$ cat src/rtl/md_demux_arb.sv
// Mobile-device / base-station demux: handover FSM with hysteresis, response
// arbitration (committed BS first, then round-robin) and an MD-side data FIFO.
module md_demux_arb #(
    parameter int NUM_BS     = 3,
    parameter int DATA_W     = 4,
    parameter int SQ_W       = 2,
    parameter int HOLD_CYC   = 4,
    parameter int FIFO_DEPTH = 4,
    localparam int TGT_W     = $clog2(NUM_BS + 1)
) (
    input  logic                     clk,
    input  logic                     reset,
    input  logic [NUM_BS-1:0]        bs_request,
    input  logic [NUM_BS-1:0]        bs_respond,
    input  logic [NUM_BS*DATA_W-1:0] bs_data,
    input  logic [TGT_W-1:0]         md_target,
    input  logic [NUM_BS*SQ_W-1:0]   md_sq,
    input  logic                     md_ready,
    output logic                     compare_enable,
    output logic [TGT_W-1:0]         bs_target,
    output logic                     bs_target_valid,
    output logic [NUM_BS*SQ_W-1:0]   bs_sq,
    output logic [NUM_BS-1:0]        bs_sq_valid,
    output logic [DATA_W-1:0]        md_data,
    output logic                     md_data_valid,
    output logic                     handover,
    output logic                     overflow
);

    localparam int AW = $clog2(FIFO_DEPTH);
    localparam logic [TGT_W-1:0] NO_TGT   = TGT_W'(NUM_BS);
    localparam logic [TGT_W-1:0] RR_INIT  = TGT_W'(NUM_BS - 1);
    localparam logic [7:0]       HOLD     = 8'(HOLD_CYC);
    localparam logic             HOLD_ONE = (HOLD_CYC == 1);
    localparam logic [AW:0]      FULL_CNT = FIFO_DEPTH[AW:0];

    localparam logic [1:0] ST_IDLE    = 2'd0;
    localparam logic [1:0] ST_LINKED  = 2'd1;
    localparam logic [1:0] ST_PENDING = 2'd2;

    logic [1:0]        state_reg, state_next;
    logic [TGT_W-1:0]  tgt_reg, tgt_next;
    logic [TGT_W-1:0]  pend_reg, pend_next;
    logic [7:0]        cnt_reg, cnt_next;
    logic              handover_reg, handover_next;
    logic              commit;
    logic [TGT_W-1:0]  tgt_norm;

    logic              ce_reg;
    logic [TGT_W-1:0]  rr_reg;
    logic [NUM_BS*SQ_W-1:0] sq_reg;
    logic [NUM_BS-1:0] sqv_reg;
    logic              grant_any;
    logic [TGT_W-1:0]  grant_idx;
    logic [NUM_BS-1:0] grant_oh;
    logic [NUM_BS*SQ_W-1:0] sq_grant;
    logic [DATA_W-1:0] data_terms [NUM_BS];
    logic [DATA_W-1:0] push_data;

    logic [DATA_W-1:0] mem [FIFO_DEPTH];
    logic [AW-1:0]     wr_ptr_reg, rd_ptr_reg, rd_next;
    logic [AW:0]       count_reg, count_next;
    logic [DATA_W-1:0] data_reg;
    logic              ovf_reg;
    logic              push, pop, full;

    // All "no target" codes collapse to NUM_BS so they compare equal to each other.
    assign tgt_norm = (md_target >= NO_TGT) ? NO_TGT : md_target;

    always_comb begin
        state_next    = state_reg;
        tgt_next      = tgt_reg;
        pend_next     = pend_reg;
        cnt_next      = cnt_reg;
        handover_next = 1'b0;
        commit        = 1'b0;
        case (state_reg)
            ST_IDLE: begin
                if (tgt_norm != NO_TGT) begin
                    state_next    = ST_LINKED;
                    tgt_next      = tgt_norm;
                    handover_next = 1'b1;
                end
            end
            ST_LINKED: begin
                if (tgt_norm != tgt_reg) begin
                    state_next = ST_PENDING;
                    pend_next  = tgt_norm;
                    cnt_next   = 8'd1;
                    commit     = HOLD_ONE;
                end
            end
            ST_PENDING: begin
                if (tgt_norm == tgt_reg) begin
                    state_next = ST_LINKED;
                    cnt_next   = 8'd0;
                end else if (tgt_norm != pend_reg) begin
                    pend_next = tgt_norm;
                    cnt_next  = 8'd1;
                    commit    = HOLD_ONE;
                end else begin
                    cnt_next = cnt_reg + 8'd1;
                    commit   = ((cnt_reg + 8'd1) >= HOLD);
                end
            end
            default: state_next = ST_IDLE;
        endcase
        if (commit) begin
            handover_next = 1'b1;
            cnt_next      = 8'd0;
            if (tgt_norm == NO_TGT) begin
                state_next = ST_IDLE;
                tgt_next   = NO_TGT;
            end else begin
                state_next = ST_LINKED;
                tgt_next   = tgt_norm;
            end
        end
    end

    // Committed BS has priority; otherwise search above the pointer, then wrap.
    always_comb begin
        grant_any = 1'b0;
        grant_idx = '0;
        if (state_reg != ST_IDLE) begin
            for (int i = 0; i < NUM_BS; i++) begin
                if (bs_respond[i] && (tgt_reg == TGT_W'(i))) begin
                    grant_any = 1'b1;
                    grant_idx = TGT_W'(i);
                end
            end
        end
        for (int i = 0; i < NUM_BS; i++) begin
            if (!grant_any && bs_respond[i] && (TGT_W'(i) > rr_reg)) begin
                grant_any = 1'b1;
                grant_idx = TGT_W'(i);
            end
        end
        for (int i = 0; i < NUM_BS; i++) begin
            if (!grant_any && bs_respond[i] && (TGT_W'(i) <= rr_reg)) begin
                grant_any = 1'b1;
                grant_idx = TGT_W'(i);
            end
        end
    end

    genvar gi;
    generate
        for (gi = 0; gi < NUM_BS; gi++) begin : g_bs
            assign grant_oh[gi] = grant_any && (grant_idx == TGT_W'(gi));
            assign sq_grant[gi*SQ_W +: SQ_W] = grant_oh[gi] ? md_sq[gi*SQ_W +: SQ_W] : '0;
            assign data_terms[gi] = grant_oh[gi] ? bs_data[gi*DATA_W +: DATA_W] : '0;
        end
    endgenerate

    always_comb begin
        push_data = '0;
        for (int i = 0; i < NUM_BS; i++) begin
            push_data = push_data | data_terms[i];
        end
    end

    always_ff @(posedge clk or negedge reset) begin
        if (!reset) begin
            state_reg    <= ST_IDLE;
            tgt_reg      <= NO_TGT;
            pend_reg     <= NO_TGT;
            cnt_reg      <= 8'd0;
            handover_reg <= 1'b0;
            ce_reg       <= 1'b0;
            rr_reg       <= RR_INIT;
            sq_reg       <= '0;
            sqv_reg      <= '0;
        end else begin
            state_reg    <= state_next;
            tgt_reg      <= tgt_next;
            pend_reg     <= pend_next;
            cnt_reg      <= cnt_next;
            handover_reg <= handover_next;
            ce_reg       <= |bs_request;
            sqv_reg      <= grant_oh;
            if (grant_any) begin
                rr_reg <= grant_idx;
                sq_reg <= sq_grant;
            end
        end
    end

    assign pop        = (count_reg != '0) && md_ready;
    assign full       = (count_reg == FULL_CNT);
    assign push       = grant_any && (!full || pop);
    assign rd_next    = rd_ptr_reg + AW'(pop);
    assign count_next = count_reg + (AW+1)'(push) - (AW+1)'(pop);

    always_ff @(posedge clk) begin
        if (push) begin
            mem[wr_ptr_reg] <= push_data;
        end
    end

    // Head register: holds its value once the FIFO drains; bypasses the
    // incoming word when it becomes the only entry.
    always_ff @(posedge clk or negedge reset) begin
        if (!reset) begin
            wr_ptr_reg <= '0;
            rd_ptr_reg <= '0;
            count_reg  <= '0;
            data_reg   <= '0;
            ovf_reg    <= 1'b0;
        end else begin
            if (push) begin
                wr_ptr_reg <= wr_ptr_reg + AW'(1);
            end
            rd_ptr_reg <= rd_next;
            count_reg  <= count_next;
            if (grant_any && full && !pop) begin
                ovf_reg <= 1'b1;
            end
            if (count_next != '0) begin
                if ((count_reg == '0) || (pop && (count_reg == (AW+1)'(1)))) begin
                    data_reg <= push_data;
                end else begin
                    data_reg <= mem[rd_next];
                end
            end
        end
    end

    assign compare_enable  = ce_reg;
    assign bs_target       = tgt_reg;
    assign bs_target_valid = (state_reg != ST_IDLE);
    assign bs_sq           = sq_reg;
    assign bs_sq_valid     = sqv_reg;
    assign md_data         = data_reg;
    assign md_data_valid   = (count_reg != '0);
    assign handover        = handover_reg;
    assign overflow        = ovf_reg;

endmodule

$ cat config.mk
export PLATFORM = ihp-sg13g2
export DESIGN_NAME = md_demux_arb
export DESIGN_NICKNAME = d
export VERILOG_FILES = /design/src/rtl/md_demux_arb.sv
export SDC_FILE = /design/constraint.sdc
export NUM_CORES = 1
export LEC_CHECK = 0
export BUFFER_PORTS_ARGS = -buffer_cell sg13g2_buf_2
export CELL_PAD_IN_SITES_DETAIL_PLACEMENT = 0
export CELL_PAD_IN_SITES_GLOBAL_PLACEMENT = 1
export CORE_ASPECT_RATIO = 1.25
export CORE_MARGIN = 18
export CORE_UTILIZATION = 25
export CTS_BUF_LIST = sg13g2_buf_2
export CTS_CLUSTER_SIZE = 6
export DETAILED_ROUTE_END_ITERATION = 7
export GPL_ROUTABILITY_DRIVEN = 0
export PLACE_DENSITY_LB_ADDON = 0.1
export REMOVE_ABC_BUFFERS = 1
export SYNTH_ARGS = -nofsm -noshare
export SYNTH_HDL_FRONTEND = slang
export SYNTH_SLANG_ARGS = --single-unit
$ cat constraint.sdc
create_clock -name clk -period 1.42 [get_ports clk]
set_clock_uncertainty 0.05 [all_clocks]
set_input_delay 0.284 -clock clk [delete_from_list [all_inputs] [get_ports clk]]
set_output_delay 0.284 -clock clk [all_outputs]
set_load 0.03 [all_outputs]
==> insert_results.sql <==
INSERT INTO impl_metrics (metric_group, metric, value, unit) VALUES
('run_status', 'outcome', 'finished clean', ''),
('routing', 'viasPerCell', '5.66', ''),
('critical_path', 'critical_path.slowest_cell', 'dfrbpq_2', ''),
('clock_tree', 'cts-htree-levels', '3', ''),
('critical_path', 'critical_path.reg2reg.startpoint', 'bs_target[0]', ''),
('timing', 'timing.final.crit_period', '1.32', 'ns'),
('synthesis', 'synthTopCellsByArea', 'dfrbpq_1 (49%), mux2_1 (7.0%), o21ai_1 (4.0%)', ''),
('grt', 'number_of_antenna_violations_at_the_first_check_in_global_routing', '0', ''),
('routing', 'ant_nets', '0', ''),
('die', 'core', '19400', 'µm²'),
('clock_tree', 'clock_tree_from_tritoncts', 'built', ''),
('placement', 'hpwlAfterDp', '8.79', 'mm'),
('die', 'die_height', '193', 'µm'),
('routing', 'remaining_drc_errors', '0', ''),
('critical_path', 'worst_path_dominant_cell_family', 'compound AO/OA/AOI/OAI gates', ''),
('synthesis', 'post_synth_inst_count', '291', ''),
('routing', 'drtPass1Iterations', '4', ''),
('synthesis', 'ys_warn_count', '1', ''),
('routing', 'routed-via-count', '2361', ''),
('synthesis', 'yosysTopAreaCell', 'dfrbpq_1', ''),
('clock_tree', 'post_cts_hold_buffers', '0', ''),
('clock_tree', 'cts.path.max_buffers', '2', ''),
('power', 'pwr_density_cell', '1000', 'nW/µm²'),
('layout', 'largest_reg_flops', '16', ''),
('hold_path', 'min_delay_startpoint', 'md_sq[3]', ''),
('grt', 'wire_length_of_the_first_global_routing_pass', '16.8', 'mm'),
('power', 'leakagePower', '0.856', 'µW'),
('critical_path', 'path_buf_inv', '2', ''),
('synthesis', 'netlist_area', '4950', 'µm²'),
('hold_path', 'hold_path.class', 'input port to flip-flop', ''),
('timing', 'fanout_violations', '0', ''),
('clock_tree', 'clkLatencyLatePin', '0.28', 'ns'),
('synthesis', 'yosys.area.top_type_share', '48.5', '%'),
('synthesis', 'synth_top_flop_cell', 'dfrbpq_1', ''),
('die', 'placement_rows', '41', ''),
('routing', 'wirelength', '10.8', 'mm'),
('critical_path', 'critical_path_arrival', '1.43', 'ns'),
('flow_run', 'cap_violations', '0', ''),
('die', 'tapcell.inserted', '0', ''),
('clock_tree', 'clkSlewWorstSetupHoldPaths', '0.08', 'ns'),
('clock_tree', 'cts_sinks', '49', ''),
('synthesis', 'yosysUniqueCellTypes', '32', ''),
('timing', 'final_hold_violating_endpoints', '0', ''),
('timing', 'final.hold.worst_slack', '0.124', 'ns'),
('critical_path', 'cpPeakStageDelay', '0.22', 'ns'),
('placement', 'placement.io_buffers', '48', ''),
('synthesis', 'postSynthRegisterBits', '49', ''),
('die', 'initial_utilization', '25.5', '%'),
('critical_path', 'worst-path-stages', '8', ''),
('timing', 'achievable-frequency', '756', 'MHz'),
('layout', 'diodes', '0', ''),
('layout', 'num-fill-cells', '1339', ''),
('power', 'ir_drop', '0.00996', 'V'),
('die', 'num_io_pins', '49', ''),
('layout', 'syn2layout_area_growth', '20.6', '%'),
('critical_path', 'regToRegSetupSlack', '0.1', 'ns'),
('critical_path', 'cp-startpoint', 'bs_target[0]', ''),
('placement', 'dpl_worst_slack', '-0.0922', 'ns'),
('layout', 'registers.top_by_ff_count', 'mem', ''),
('timing', 'final_period_util', '93.2', '%'),
('routing', 'dr.first_iter.drc_count', '109', ''),
('routing', 'routed_wire_length_per_instance', '25.9', 'µm'),
('critical_path', 'worstSetupStartpointType', 'flip-flop', ''),
('critical_path', 'cp_max_fo', '7', ''),
('critical_path', 'timing.reg2reg.worst_path_depth', '8', ''),
('die', 'floorplan.die_area', '31300', 'µm²'),
('clock_tree', 'tritoncts.num_buffers', '9', ''),
('layout', 'postLayoutCellArea', '5960', 'µm²'),
('clock_tree', 'cts-root-buf', 'buf_2', ''),
('layout', 'final_layout_size_suffix_gt1_share', '20.9', '%'),
('timing', 'postLayoutSetupSlackWorst', '0.0966', 'ns');
[kinds of logic (layout without fill, tap and decap cells)]
| family | Yosys count | after routing | synth area share, % |
|---|---|---|---|
| AOI/OAI and AO/OA | 71 | 71 | 15.0 |
| xor gates and xnor gates | 10 | 10 | 2.93 |
| buffers and inverters | 28 | 139 | 5.47 |
| DFF | 49 | 49 | 48.5 |
| muxes | 21 | 21 | 7.78 |
| other | 1 | 16 | 0.147 |
| and+or+nand+nor | 111 | 111 | 20.2 |
[repair_timing]
item                                    CTS  global route
endpoints found under the setup margin    0            20
gates resized for setup                   0            11
hold endpoints to repair                  0             0
setup buffers                             0             8
[power by group]
part	switching [µW]	total, µW	internal [µW]
Sequential	288	3020	2740
Combinational	1300	2490	1190
Clock	310	451	141
[layout by cell type, fill, tap and decap left out, types with 3 or more instances in the layout]
| cell | count |
|---|---|
| nor2_1 | 12 |
| a21oi_1 | 21 |
| nor2b_1 | 4 |
| buf_2 | 65 |
| or2_1 | 3 |
| nor3_1 | 6 |
| dfrbpq_1 | 45 |
| mux2_1 | 19 |
| a22oi_1 | 11 |
| or3_1 | 3 |
| a221oi_1 | 8 |
| nand3_1 | 7 |
| a21o_1 | 9 |
| nand2_1 | 26 |
| nor4_1 | 8 |
| xnor2_1 | 4 |
| nand2b_1 | 11 |
| dfrbpq_2 | 4 |
| buf_1 | 48 |
| tiehi | 16 |
| and2_1 | 14 |
| o21ai_1 | 22 |
| inv_1 | 20 |
| nand2_2 | 5 |
| nand4_1 | 5 |
| xor2_1 | 6 |
| buf_8 | 3 |
[metal layers]
metal | GRT usage, % | wire, µm | vias up
Metal5 | 0 | 15 | -
Metal4 | 0 | 127 | 5
Metal3 | 7.75 | 4670 | 24
Metal2 | 12.5 | 5990 | 1035
Metal1 | - | - | 1297
[worst reg2reg max path, stage delays in order (launching register included)]
cell and delay [ns]:
dfrbpq_2 0.22, mux2_2 0.19, nor2b_2 0.10, o21ai_1 0.15, buf_4 0.16, buf_2 0.08
a21oi_1 0.06, a21o_1 0.12, o21ai_1 0.07
[path summary, 6_finish.rpt]
path / endpoint
min: bs_sq[3]
min reg2reg: overflow
max in group asynchronous: md_data[1]
max: md_data[1]
max reg2reg: md_data[1]
min in group asynchronous: wr_ptr_reg[1]
[final cells by class]
cell class | instances | area, µm² | share of cell area (%)
sequential | 49 | 2410 | 40.4
multi-input combinational | 213 | 2290 | 38.3
timing repair buffer | 109 | 956 | 16.0
tie | 16 | 116 | 1.95
clock buffer | 9 | 81.6 | 1.37
inverter | 14 | 78.0 | 1.31
clock inverter | 7 | 38.1 | 0.639
[stage by stage]
step | utilization (%) | std cells | total power, µW
floorplan | - | 292 | 4570
global placement | 29.6 | 393 | 5520
detailed placement | 29.6 | 393 | 5510
CTS | 30.2 | 409 | 5960
global route | 30.7 | 417 | 6400
finish | 30.7 | 417 | 5960
Note: power is estimated with default switching activity, not from simulation.
